## config.mk

```make
export PLATFORM = asap7
export DESIGN_NAME = mult_sched_flat
export DESIGN_NICKNAME = d
export VERILOG_FILES = /design/src/rtl/mult_sched_pkg.sv /design/src/rtl/mult_sched_if.sv /design/src/rtl/mult_sched_rr_arbiter.sv /design/src/rtl/mult_sched.sv /design/src/flat_wrapper.sv
export SDC_FILE = /design/constraint.sdc
export NUM_CORES = 1
export LEC_CHECK = 0
export BUFFER_PORTS_ARGS = -buffer_cell BUFx2_ASAP7_75t_R
export CORE_AREA = 0.8 0.8 17.1 18.9
export CORNER = BC
export CTS_BUF_LIST = BUFx8_ASAP7_75t_R
export DETAILED_ROUTE_END_ITERATION = 8
export DIE_AREA = 0 0 17.9 19.7
export GPL_ROUTABILITY_DRIVEN = 0
export GPL_TIMING_DRIVEN = 0
export PLACE_DENSITY = 0.76
export SLEW_MARGIN = 20
export SYNTH_ARGS = -nofsm -noshare
export SYNTH_HDL_FRONTEND = slang
export SYNTH_SLANG_ARGS = --single-unit
```

## constraint.sdc

```tcl
# times in ps, capacitances in fF
create_clock -name clk -period 460 [get_ports clk]
set_clock_uncertainty 20 [all_clocks]
set_input_delay 69 -clock clk [delete_from_list [all_inputs] [get_ports clk]]
set_output_delay 69 -clock clk [all_outputs]
set_load 5 [all_outputs]
```

## src/rtl/mult_sched_pkg.sv

```systemverilog
// rtl/mult_sched_pkg.sv - shared constants, state encoding and frame helpers for mult_sched
package mult_sched_pkg;

  localparam int FRAME_BITS = 32;
  localparam int LEN_BITS   = 8;
  localparam int OPND_BITS  = 24;
  localparam int MAX_LEN    = 23;

  // One-hot so each state decode is a single flop bit.
  typedef enum logic [4:0] {
    ST_IDLE  = 5'b00001,
    ST_START = 5'b00010,
    ST_SHIFT = 5'b00100,
    ST_WAIT  = 5'b01000,
    ST_RESP  = 5'b10000
  } state_t;

  // Multiplier length must leave at least one multiplicand bit and use at least one bit.
  function automatic logic len_legal(input logic [LEN_BITS-1:0] len);
    return (len != '0) && (len <= LEN_BITS'(MAX_LEN));
  endfunction

  // Frame as sent LSB first: length byte, then L multiplier bits, then 24-L multiplicand bits.
  function automatic logic [FRAME_BITS-1:0] build_frame(input logic [LEN_BITS-1:0]  len,
                                                        input logic [OPND_BITS-1:0] a,
                                                        input logic [OPND_BITS-1:0] b);
    logic [OPND_BITS-1:0] a_mask;
    logic [OPND_BITS-1:0] b_mask;
    a_mask = ~({OPND_BITS{1'b1}} << len);
    b_mask = {OPND_BITS{1'b1}} >> len;
    return FRAME_BITS'(len)
         | (FRAME_BITS'(a & a_mask) << LEN_BITS)
         | (FRAME_BITS'(b & b_mask) << (32'(len) + 32'(LEN_BITS)));
  endfunction

endpackage

```

## src/rtl/mult_sched_if.sv

```systemverilog
// rtl/mult_sched_if.sv - requester, multiplier and response signals of mult_sched
interface mult_sched_if
  import mult_sched_pkg::*;
#(
  parameter int NREQ = 4
);
  logic [NREQ-1:0]           req_valid;
  logic [NREQ-1:0]           req_ready;
  logic [NREQ*LEN_BITS-1:0]  req_len;
  logic [NREQ*OPND_BITS-1:0] req_a;
  logic [NREQ*OPND_BITS-1:0] req_b;

  logic                      mul_ctrl;
  logic                      mul_ser;
  logic                      mul_done;
  logic [FRAME_BITS-1:0]     mul_result;

  logic                      rsp_valid;
  logic                      rsp_ready;
  logic [2:0]                rsp_id;
  logic [FRAME_BITS-1:0]     rsp_data;
  logic                      rsp_err;

  // Scheduler side.
  modport master (
    input  req_valid, req_len, req_a, req_b, mul_done, mul_result, rsp_ready,
    output req_ready, mul_ctrl, mul_ser, rsp_valid, rsp_id, rsp_data, rsp_err
  );

  // Requesters, multiplier and response consumer.
  modport slave (
    output req_valid, req_len, req_a, req_b, mul_done, mul_result, rsp_ready,
    input  req_ready, mul_ctrl, mul_ser, rsp_valid, rsp_id, rsp_data, rsp_err
  );

endinterface

```

## src/rtl/mult_sched_rr_arbiter.sv

```systemverilog
// rtl/mult_sched_rr_arbiter.sv - round-robin arbiter owning the next-search pointer
module rr_arbiter #(
  parameter int NREQ = 4
) (
  input  logic            clk,
  input  logic            rst,
  input  logic [NREQ-1:0] req,
  input  logic            enable,
  input  logic            update,
  output logic [NREQ-1:0] grant,
  output logic [2:0]      grant_id
);
  logic [2:0] ptr;
  logic       found;

  // First active request at or after ptr, wrapping modulo NREQ.
  always_comb begin
    grant    = '0;
    grant_id = '0;
    found    = 1'b0;
    for (int i = 0; i < NREQ; i++) begin
      for (int j = 0; j < NREQ; j++) begin
        if (enable && !found && req[j] && (((int'(ptr) + i) % NREQ) == j)) begin
          grant[j] = 1'b1;
          grant_id = 3'(j);
          found    = 1'b1;
        end
      end
    end
  end

  // Search restarts just past the requester that was last accepted.
  always_ff @(posedge clk) begin
    if (rst) begin
      ptr <= 3'd0;
    end else if (update) begin
      ptr <= (grant_id == 3'(NREQ - 1)) ? 3'd0 : grant_id + 3'd1;
    end
  end

endmodule

```

## src/rtl/mult_sched.sv

```systemverilog
// rtl/mult_sched.sv - serial multiplier scheduler; MULT_SCHED_TIMEOUT_EN adds the WAIT watchdog
module mult_sched
  import mult_sched_pkg::*;
#(
  parameter int NREQ = 4
`ifdef MULT_SCHED_TIMEOUT_EN
  ,
  parameter int TIMEOUT = 255
`endif
) (
  input  logic         clk,
  input  logic         rst,
  mult_sched_if.master bus
);
  state_t                 state;
  logic [NREQ-1:0]        grant;
  logic [2:0]             grant_id;
  logic                   arb_enable;
  logic                   accept;
  logic [LEN_BITS-1:0]    sel_len;
  logic [OPND_BITS-1:0]   sel_a;
  logic [OPND_BITS-1:0]   sel_b;
  logic [2:0]             job_id;
  logic [LEN_BITS-1:0]    job_len;
  logic [OPND_BITS-1:0]   job_a;
  logic [OPND_BITS-1:0]   job_b;
  logic [FRAME_BITS-1:0]  frame;
  logic [FRAME_BITS-1:0]  shreg;
  logic [5:0]             bit_cnt;
`ifdef MULT_SCHED_TIMEOUT_EN
  logic [7:0]             wdog;
`endif

  // Grants are only offered in IDLE and never while reset is held.
  assign arb_enable    = (state == ST_IDLE) && !rst;
  assign accept        = |grant;
  assign bus.req_ready = grant;

  assign sel_len = bus.req_len[int'(grant_id)*LEN_BITS +: LEN_BITS];
  assign sel_a   = bus.req_a[int'(grant_id)*OPND_BITS +: OPND_BITS];
  assign sel_b   = bus.req_b[int'(grant_id)*OPND_BITS +: OPND_BITS];
  assign frame   = build_frame(job_len, job_a, job_b);

  rr_arbiter #(
    .NREQ(NREQ)
  ) u_arb (
    .clk      (clk),
    .rst      (rst),
    .req      (bus.req_valid),
    .enable   (arb_enable),
    .update   (accept),
    .grant    (grant),
    .grant_id (grant_id)
  );

  // Job sequencing: accept, start pulse, 32-bit serial shift, wait for result, respond.
  always_ff @(posedge clk) begin
    if (rst) begin
      state         <= ST_IDLE;
      bus.mul_ctrl  <= 1'b0;
      bus.mul_ser   <= 1'b0;
      bus.rsp_valid <= 1'b0;
      bus.rsp_id    <= 3'd0;
      bus.rsp_data  <= '0;
      bus.rsp_err   <= 1'b0;
      job_id        <= 3'd0;
      job_len       <= '0;
      job_a         <= '0;
      job_b         <= '0;
      shreg         <= '0;
      bit_cnt       <= 6'd0;
`ifdef MULT_SCHED_TIMEOUT_EN
      wdog          <= 8'd0;
`endif
    end else begin
      unique case (state)
        ST_IDLE: begin
          if (accept) begin
            job_id  <= grant_id;
            job_len <= sel_len;
            job_a   <= sel_a;
            job_b   <= sel_b;
            if (len_legal(sel_len)) begin
              bus.mul_ctrl <= 1'b1;
              state        <= ST_START;
            end else begin
              bus.rsp_valid <= 1'b1;
              bus.rsp_err   <= 1'b1;
              bus.rsp_data  <= '0;
              bus.rsp_id    <= grant_id;
              state         <= ST_RESP;
            end
          end
        end
        ST_START: begin
          bus.mul_ctrl <= 1'b0;
          bus.mul_ser  <= frame[0];
          shreg        <= frame >> 1;
          bit_cnt      <= 6'd0;
          state        <= ST_SHIFT;
        end
        ST_SHIFT: begin
          if (bit_cnt == 6'(FRAME_BITS - 1)) begin
            bus.mul_ser <= 1'b0;
            state       <= ST_WAIT;
`ifdef MULT_SCHED_TIMEOUT_EN
            wdog        <= 8'd0;
`endif
          end else begin
            bus.mul_ser <= shreg[0];
            shreg       <= shreg >> 1;
            bit_cnt     <= bit_cnt + 6'd1;
          end
        end
        ST_WAIT: begin
          if (bus.mul_done) begin
            bus.rsp_valid <= 1'b1;
            bus.rsp_err   <= 1'b0;
            bus.rsp_data  <= bus.mul_result;
            bus.rsp_id    <= job_id;
            state         <= ST_RESP;
          end
`ifdef MULT_SCHED_TIMEOUT_EN
          else if (wdog == 8'(TIMEOUT - 1)) begin
            bus.rsp_valid <= 1'b1;
            bus.rsp_err   <= 1'b1;
            bus.rsp_data  <= '0;
            bus.rsp_id    <= job_id;
            state         <= ST_RESP;
          end else begin
            wdog <= wdog + 8'd1;
          end
`endif
        end
        ST_RESP: begin
          if (bus.rsp_ready) begin
            bus.rsp_valid <= 1'b0;
            state         <= ST_IDLE;
          end
        end
        default: state <= ST_IDLE;
      endcase
    end
  end

endmodule
```

## src/flat_wrapper.sv

```systemverilog
// flat-port wrapper written by rule: the top's interface ports become plain ports
module mult_sched_flat import mult_sched_pkg::*;
#(
  parameter int NREQ = 4

)
  (clk, rst, bus_req_valid, bus_req_len, bus_req_a, bus_req_b, bus_mul_done, bus_mul_result, bus_rsp_ready, bus_req_ready, bus_mul_ctrl, bus_mul_ser, bus_rsp_valid, bus_rsp_id, bus_rsp_data, bus_rsp_err);
  mult_sched_if #(.NREQ(NREQ)) bus_i ();
  input  logic clk;
  input  logic rst;
  input wire logic [$bits(bus_i.req_valid)-1:0] bus_req_valid;
  input wire logic [$bits(bus_i.req_len)-1:0] bus_req_len;
  input wire logic [$bits(bus_i.req_a)-1:0] bus_req_a;
  input wire logic [$bits(bus_i.req_b)-1:0] bus_req_b;
  input wire logic [$bits(bus_i.mul_done)-1:0] bus_mul_done;
  input wire logic [$bits(bus_i.mul_result)-1:0] bus_mul_result;
  input wire logic [$bits(bus_i.rsp_ready)-1:0] bus_rsp_ready;
  output wire logic [$bits(bus_i.req_ready)-1:0] bus_req_ready;
  output wire logic [$bits(bus_i.mul_ctrl)-1:0] bus_mul_ctrl;
  output wire logic [$bits(bus_i.mul_ser)-1:0] bus_mul_ser;
  output wire logic [$bits(bus_i.rsp_valid)-1:0] bus_rsp_valid;
  output wire logic [$bits(bus_i.rsp_id)-1:0] bus_rsp_id;
  output wire logic [$bits(bus_i.rsp_data)-1:0] bus_rsp_data;
  output wire logic [$bits(bus_i.rsp_err)-1:0] bus_rsp_err;
  assign bus_i.req_valid = bus_req_valid;
  assign bus_i.req_len = bus_req_len;
  assign bus_i.req_a = bus_req_a;
  assign bus_i.req_b = bus_req_b;
  assign bus_i.mul_done = bus_mul_done;
  assign bus_i.mul_result = bus_mul_result;
  assign bus_i.rsp_ready = bus_rsp_ready;
  assign bus_req_ready = bus_i.req_ready;
  assign bus_mul_ctrl = bus_i.mul_ctrl;
  assign bus_mul_ser = bus_i.mul_ser;
  assign bus_rsp_valid = bus_i.rsp_valid;
  assign bus_rsp_id = bus_i.rsp_id;
  assign bus_rsp_data = bus_i.rsp_data;
  assign bus_rsp_err = bus_i.rsp_err;
  mult_sched #(.NREQ(NREQ)) u_core (.clk(clk), .rst(rst), .bus(bus_i));
endmodule
```

==> results of run 1 <==
-- layer usage --
layer | GRT usage [%] | share of wire [%] | up-vias
M6 | 0 | 0 | 0
M4 | 3.47 | 10 | 227
M3 | 26.2 | 49 | 953
M7 | 0 | 0 | -
M5 | 4.25 | 5.9 | 0
M1 | - | - | 5081
M2 | 26.6 | 35 | 6566
-- how the worst max path moves through the flow --
| stage | startpoint | slack [ps] | endpoint |
|---|---|---|---|
| 6_report | u_core.state[1] | 17 | u_core.bus.rsp_data[5] |
| 5_1_grt | u_core.state[1] | 1 | u_core.bus.rsp_data[5] |
| 4_1_cts | u_core.state[1] | 5 | bus_req_ready[2] |
| 3_5_place_dp | rst | -73 | u_core.bus.rsp_data[26] |
| 3_3_place_gp | rst | -70 | u_core.bus.rsp_data[21] |
| 2_1_floorplan | bus_req_valid[2] | 16 | u_core.bus.rsp_data[10] |
-- power groups by stage --
stage / clock [W] / combinational (W) / sequential, W
2_1_floorplan: 0 / 0.00146 / 0.000684
3_3_place_gp: 0 / 0.00170 / 0.000694
3_5_place_dp: 0 / 0.00171 / 0.000695
4_1_cts: 0.000420 / 0.00171 / 0.000679
5_1_grt: 0.000434 / 0.00179 / 0.000683
6_report: 0.000420 / 0.00172 / 0.000679
-- cell families after synthesis --
| group | after synthesis | synth area share, % |
|---|---|---|
| other | 1 | 0.0304 |
| AOI/OAI and AO/OA | 554 | 42.1 |
| DFF | 140 | 28.4 |
| buffers and inverters | 229 | 9.31 |
| xor gates and xnor gates | 3 | 0.334 |
| and+or+nand+nor | 320 | 19.9 |
-- what timing repair did --
item / 4_1_cts / 5_1_grt
setup endpoints to repair: 31 / 30
setup buffers: 1 / 0
hold buffers: 0 / 0
pin swaps: 1 / 0
gates resized for setup: 1 / 1
hold endpoints to repair: 0 / 0
-- metrics by stage --
stage	setup WS (ps)	utilization, %	area, um^2	setup TNS, ps
floorplan	15.7	-	144	0
global placement	-69.7	57.8	170	-2366
detailed placement	-72.8	57.8	170	-2501
CTS	4.79	59.9	176	0
global route	1.02	59.9	176	0
finish	17.3	59.9	176	0
-- worst register-to-register path: stages, from the launching register on --
cell and delay (ps):
DFFHQNx1 47, AND3x1 25, AND4x1 26, BUFx2 24, OA211x2 22, BUFx2 24
BUFx2 28, NOR3x1 29, NAND2x2 28, OA222x2 38, INVx1 14, AOI211x1 37
BUFx2 36, AND3x1 22, OA21x2 16
-- registers in the layout (all words and copies together) (netlist names), 2 cells and up --
name	flops
u_core.bit_cnt	6
u_core.job_b	24
u_core.state	5
u_core.shreg	31
u_core.u_arb.ptr	2
u_core.bus.rsp_id	2
u_core.job_a	24
u_core.bus.rsp_data	32
u_core.job_id	2
u_core.job_len	8
-- cell type report --
type	count	area, um^2
multi-input cells	877	89.8
plain buffers	113	8.27
clock inverters	14	2.78
repair buffers	305	22.2
fillers	1657	118
inverters	114	5.00
well taps	134	3.91
clock buffers	18	3.15
flip-flops and latches	140	40.8
tie cells	1	0.0437
-- layout by cell type (no fill, tap or decap), types with 3 or more instances in the layout --
cell,synthesis,routed
AND2x2,105,105
AND3x1,70,70
AND4x1,17,17
AO211x2,11,11
AO21x1,237,237
AO221x1,11,11
AO22x1,53,53
AO32x1,4,4
AOI211x1,15,15
AOI21x1,23,23
BUFx2,113,415
BUFx3,2,3
BUFx8,0,18
CKINVDCx5p33,0,4
DFFHQNx1,140,140
INVx1,114,113
NAND2x1,32,31
NOR2x1,49,49
OA211x2,76,76
OA21x2,77,77
OA222x2,4,4
OA22x2,6,6
OAI21x1,29,29
OAI22x1,3,3
OR2x2,11,11
OR3x1,26,26
OR4x1,4,4
==> flow_summary.toml, run 1 <==
[worst_setup_path]
path_class = "flop to flop"
path_buf_inv = 5
cp.required_ps = 480
cp.arrival_ps = 463
critPathSlowestCell = "DFFHQNx1"
path_depth = 14
path_common_cell = "BUFx2"
r2r_start = "u_core.state[1]"
cp_max_fo = 10
ff2ff_path_depth = 14
crit_chain = "AND3x1 -> AND4x1 -> BUFx2 -> OA211x2 -> BUFx2 -> BUFx2 -> NOR3x1 -> NAND2x2 -> OA222x2 -> INVx1 -> AOI211x1 -> BUFx2 -> AND3x1 -> OA21x2"
critPathCaptureType = "flop"
r2r-end = "u_core.bus.rsp_data[5]"
cpPeakStageDelay_ps = 47
cp_top_family = "simple AND/OR/NAND/NOR gates"
r2r_slack_ps = 17
critPathLaunchType = "flop"

[grt]
grt_pass1_vias = 12200
grt_pass1_wl_mm = 5.74
grt_max_degree = 18
gr-total-overflow = 0
grt_usage_pct = 12.5

[synth]
synth_ff_type = "DFFHQNx1"
synth_nets = 1511
synth_area_leaders = "DFFHQNx1 28%, AO21x1 14%, AND2x2 6.4%"
yosys_warnings = 1
yosysTopAreaCellShare_pct = 28.4
yosys_register_bits = 140
yosysMostFrequentCell = "AO21x1"
synth.distinct_cells = 35
synth_cells = 1247
yosysTopAreaCell = "DFFHQNx1"
postSynthAreaPerCell_um2 = 0.115
yosysSeqAreaShare_pct = 28.4
async_reset_ff_share_pct = 0
syn_area_um2 = 144
synth_common_cells = "237 x AO21x1, 140 x DFFHQNx1, 114 x INVx1"

[cells_and_area]
drive_above_1_share_pct = 47.3
nets = 1833
antennaDiodeCount = 0
area_growth_pct = 22.2
final_cell_count_no_fill = 1716

[timing]
period_share_pct = 96.2
hold_viol_final = 0
worstMarginPinSlew_ps = 84.8
rsz0062_at_grt = "no"
max-slew-margin-rel_pct = 73.5
setup_viol = 0
fmax_ghz = 2.26
fin_hold_ws_ps = 20.4
min_period_ps = 443
final_max_slew_viol_count = 0

[power]
switchingPower_w = 0.00119
intPower_w = 0.00163
vdd_ir_drop_max_mv = 7.21
p_comb_share_pct = 61.1
seqPwrFrac_pct = 24.1
p_per_area_nw_per_um2 = 16000
power.total_w = 0.00282
leakagePower_nw = 110
clkPwrFrac_pct = 14.9
switching_share_pct = 42.1

[route]
drt-initial-drc-count = 352
post_drt_wl_per_cell_um = 2.19
postRouteAntennaNets = 0
first_pass_iters = 4
m4_length_um = 387
drt-m2-wl_mm = 1.32
wl_m3_mm = 1.82
drc = 0
vias_per_cell = 7.47
vias = 12800
wl_mm = 3.75

[clocking]
cts_made_buffers = 17
numClockSinks = 140
cts.htree.levels = 4
cts_tree = "done"
cts_buffer_depth = 2
clk_pin_slew_ps = 14
clkLatencyLatePin_ps = 50
clock_tree.root_cell = "BUFx8"

[run]
drv_cap = 0

[place]
io_buffers = 304
place_inst = 1685
hpwl_mm = 3.09

[floorplanning]
core_area_um2 = 294
floorplan.initialDensity_pct = 49.0
io_pins = 307
fp.dieH_um = 19.7
fp.dieW_um = 17.9
dieArea_um2 = 353
num_rows = 67

[min_path]
whs_endpoint = "u_core.state[4]"
hp-start = "bus_rsp_ready"
worstHoldPathCells = 3
hp-class = "input pin to flop"

[status]
status = "finished clean"
(Power assumes the default switching activity.)
==> inputs of run 2 (changes only) <==
--- a/config.mk
+++ b/config.mk
@@ -13,6 +13,7 @@
 export DIE_AREA = 0 0 17.9 19.7
 export GPL_ROUTABILITY_DRIVEN = 0
 export GPL_TIMING_DRIVEN = 0
+export MAX_ROUTING_LAYER = M5
 export PLACE_DENSITY = 0.76
 export SLEW_MARGIN = 20
 export SYNTH_ARGS = -nofsm -noshare
==> flow_summary.toml, run 2 (same netlist as run 1, synthesis figures left out) <==
[grt]
grt_pass1_wl_mm = 5.73
grt_pass1_vias = 12200
grt_usage_pct = 16.2
gr-total-overflow = 0
grt_max_degree = 18

[floorplanning]
core_area_um2 = 294
floorplan.initialDensity_pct = 49.0
fp.dieH_um = 19.7
io_pins = 307
dieArea_um2 = 353
num_rows = 67
fp.dieW_um = 17.9

[worst_setup_path]
cpPeakStageDelay_ps = 47
path_buf_inv = 5
cp_top_family = "simple AND/OR/NAND/NOR gates"
critPathCaptureType = "flop"
path_common_cell = "BUFx2"
critPathLaunchType = "flop"
critPathSlowestCell = "DFFHQNx1"
cp.required_ps = 481
cp_max_fo = 10
crit_chain = "AND3x1 -> AND4x1 -> BUFx2 -> OA211x2 -> BUFx2 -> BUFx2 -> NOR3x1 -> NAND2x2 -> OA222x2 -> INVx1 -> AOI211x1 -> BUFx2 -> AND3x1 -> OA21x2"
path_class = "flop to flop"
cp.arrival_ps = 466

[cells_and_area]
final_cell_mix = "415 x BUFx2, 237 x AO21x1, 140 x DFFHQNx1"
fillCellCount = 1657
layout_commonest_cell = "BUFx2"
antennaDiodeCount = 0
regArea_um2 = 40.8
top_register = "u_core.bus.rsp_data"
utilization_pct = 59.9
nets = 1833
area_growth_pct = 22.2
drive_above_1_share_pct = 47.3
multiInputGateArea_um2 = 89.8
top_regs = "u_core.bus.rsp_data (32), u_core.shreg (31)"
largest_register_ffs = 32

[route]
post_drt_wl_per_cell_um = 2.18
drc = 0
vias_per_cell = 7.41
vias = 12700
wl_mm = 3.75
first_pass_iters = 6
drt-initial-drc-count = 371
postRouteAntennaNets = 0

[clocking]
clk_pin_slew_ps = 15
cts_tree = "done"
numClockSinks = 140
cts_buffer_depth = 2
clkLatencyLatePin_ps = 52
clock_tree.root_cell = "BUFx8"
cts.htree.levels = 4
cts_made_buffers = 17

[min_path]
hp-class = "input pin to flop"

[timing]
setup_viol = 0
tns_ps = 0
min_period_ps = 446
period_share_pct = 96.9
max-slew-margin-rel_pct = 74.7
worst_slack_ps = 14.2
hold_viol_final = 0
worstMarginPinSlew_ps = 80.9
rsz0062_at_grt = "no"
final_max_slew_viol_count = 0
fmax_ghz = 2.24

[status]
status = "finished clean"

[power]
vdd_ir_drop_max_mv = 7.18
p_per_area_nw_per_um2 = 16000
leakagePower_nw = 110

[run]
drv_cap = 0

[place]
place_ws_ps = -72.9
io_buffers = 304
hpwl_mm = 3.09
run 2: cell counts in the layout (fill, tap and decap cells not counted):
No cell type changed its count.
run 2: layout make-up:
type | count | share of cell area [%]
Tap cell | 134 | 2.22
Inverter | 114 | 2.84
Tie cell | 1 | 0.0249
Multi-Input combinational cell | 877 | 51.0
Timing Repair Buffer | 305 | 12.6
Sequential cell | 140 | 23.2
Clock buffer | 18 | 1.79
Buffer | 113 | 4.70
Clock inverter | 14 | 1.58
run 2: path summary, 6_finish.rpt:
check                                           from                endpoint  slack, ps  depth (start not counted)
worst max register to register       u_core.state[1]  u_core.bus.rsp_data[5]         14                         14
worst min register to register  u_core.bus.rsp_id[1]    u_core.bus.rsp_id[1]         21                          1
worst max-delay path                 u_core.state[1]  u_core.bus.rsp_data[5]         14                         14
worst min-delay path                   bus_rsp_ready         u_core.state[4]         20                          3
run 2: timing repair:
action	CTS	global route
setup endpoints to repair	31	30
pin swaps	1	0
setup buffers	1	0
hold buffers	0	0
gates resized for setup	1	1
run 2: through the flow:
step	std cells	hold WS, ps	instance area [um^2]	total power, W
6_report	1716	19.9	176	0.00282
5_1_grt	1716	18.1	176	0.00291
4_1_cts	1717	19.2	176	0.00281
3_5_place_dp	1685	20.4	170	0.00240
3_3_place_gp	1685	20.4	170	0.00239
2_1_floorplan	1247	18.3	144	0.00215
run 2: routing by layer:
| metal | GRT usage (%) | vias up | routed length [um] |
|---|---|---|---|
| M1 | - | 5081 | - |
| M2 | 27.7 | 6534 | 1390 |
| M3 | 25.7 | 892 | 1790 |
| M4 | 2.52 | 215 | 318 |
| M5 | 4.85 | 0 | 247 |
| M6 | - | 0 | 0 |
| M7 | - | - | 0 |
run 2: worst reg2reg max path: cells and delay by family, from the launching register on:
| kind | cells | stage delay, ps |
|---|---|---|
| and+or+nand+nor | 5 | 133 |
| buffers and inverters | 5 | 126 |
| AOI/OAI and AO/OA | 4 | 112 |
| DFF | 1 | 47 |
run 2: where the power goes:
| part | internal [W] | total [W] | switching, W |
|---|---|---|---|
| sequential | 0.000624 | 0.000679 | 0.0000544 |
| combinational | 0.000806 | 0.00172 | 0.000916 |
| clock | 0.000203 | 0.000420 | 0.000217 |
| total | 0.00163 | 0.00282 | 0.00119 |
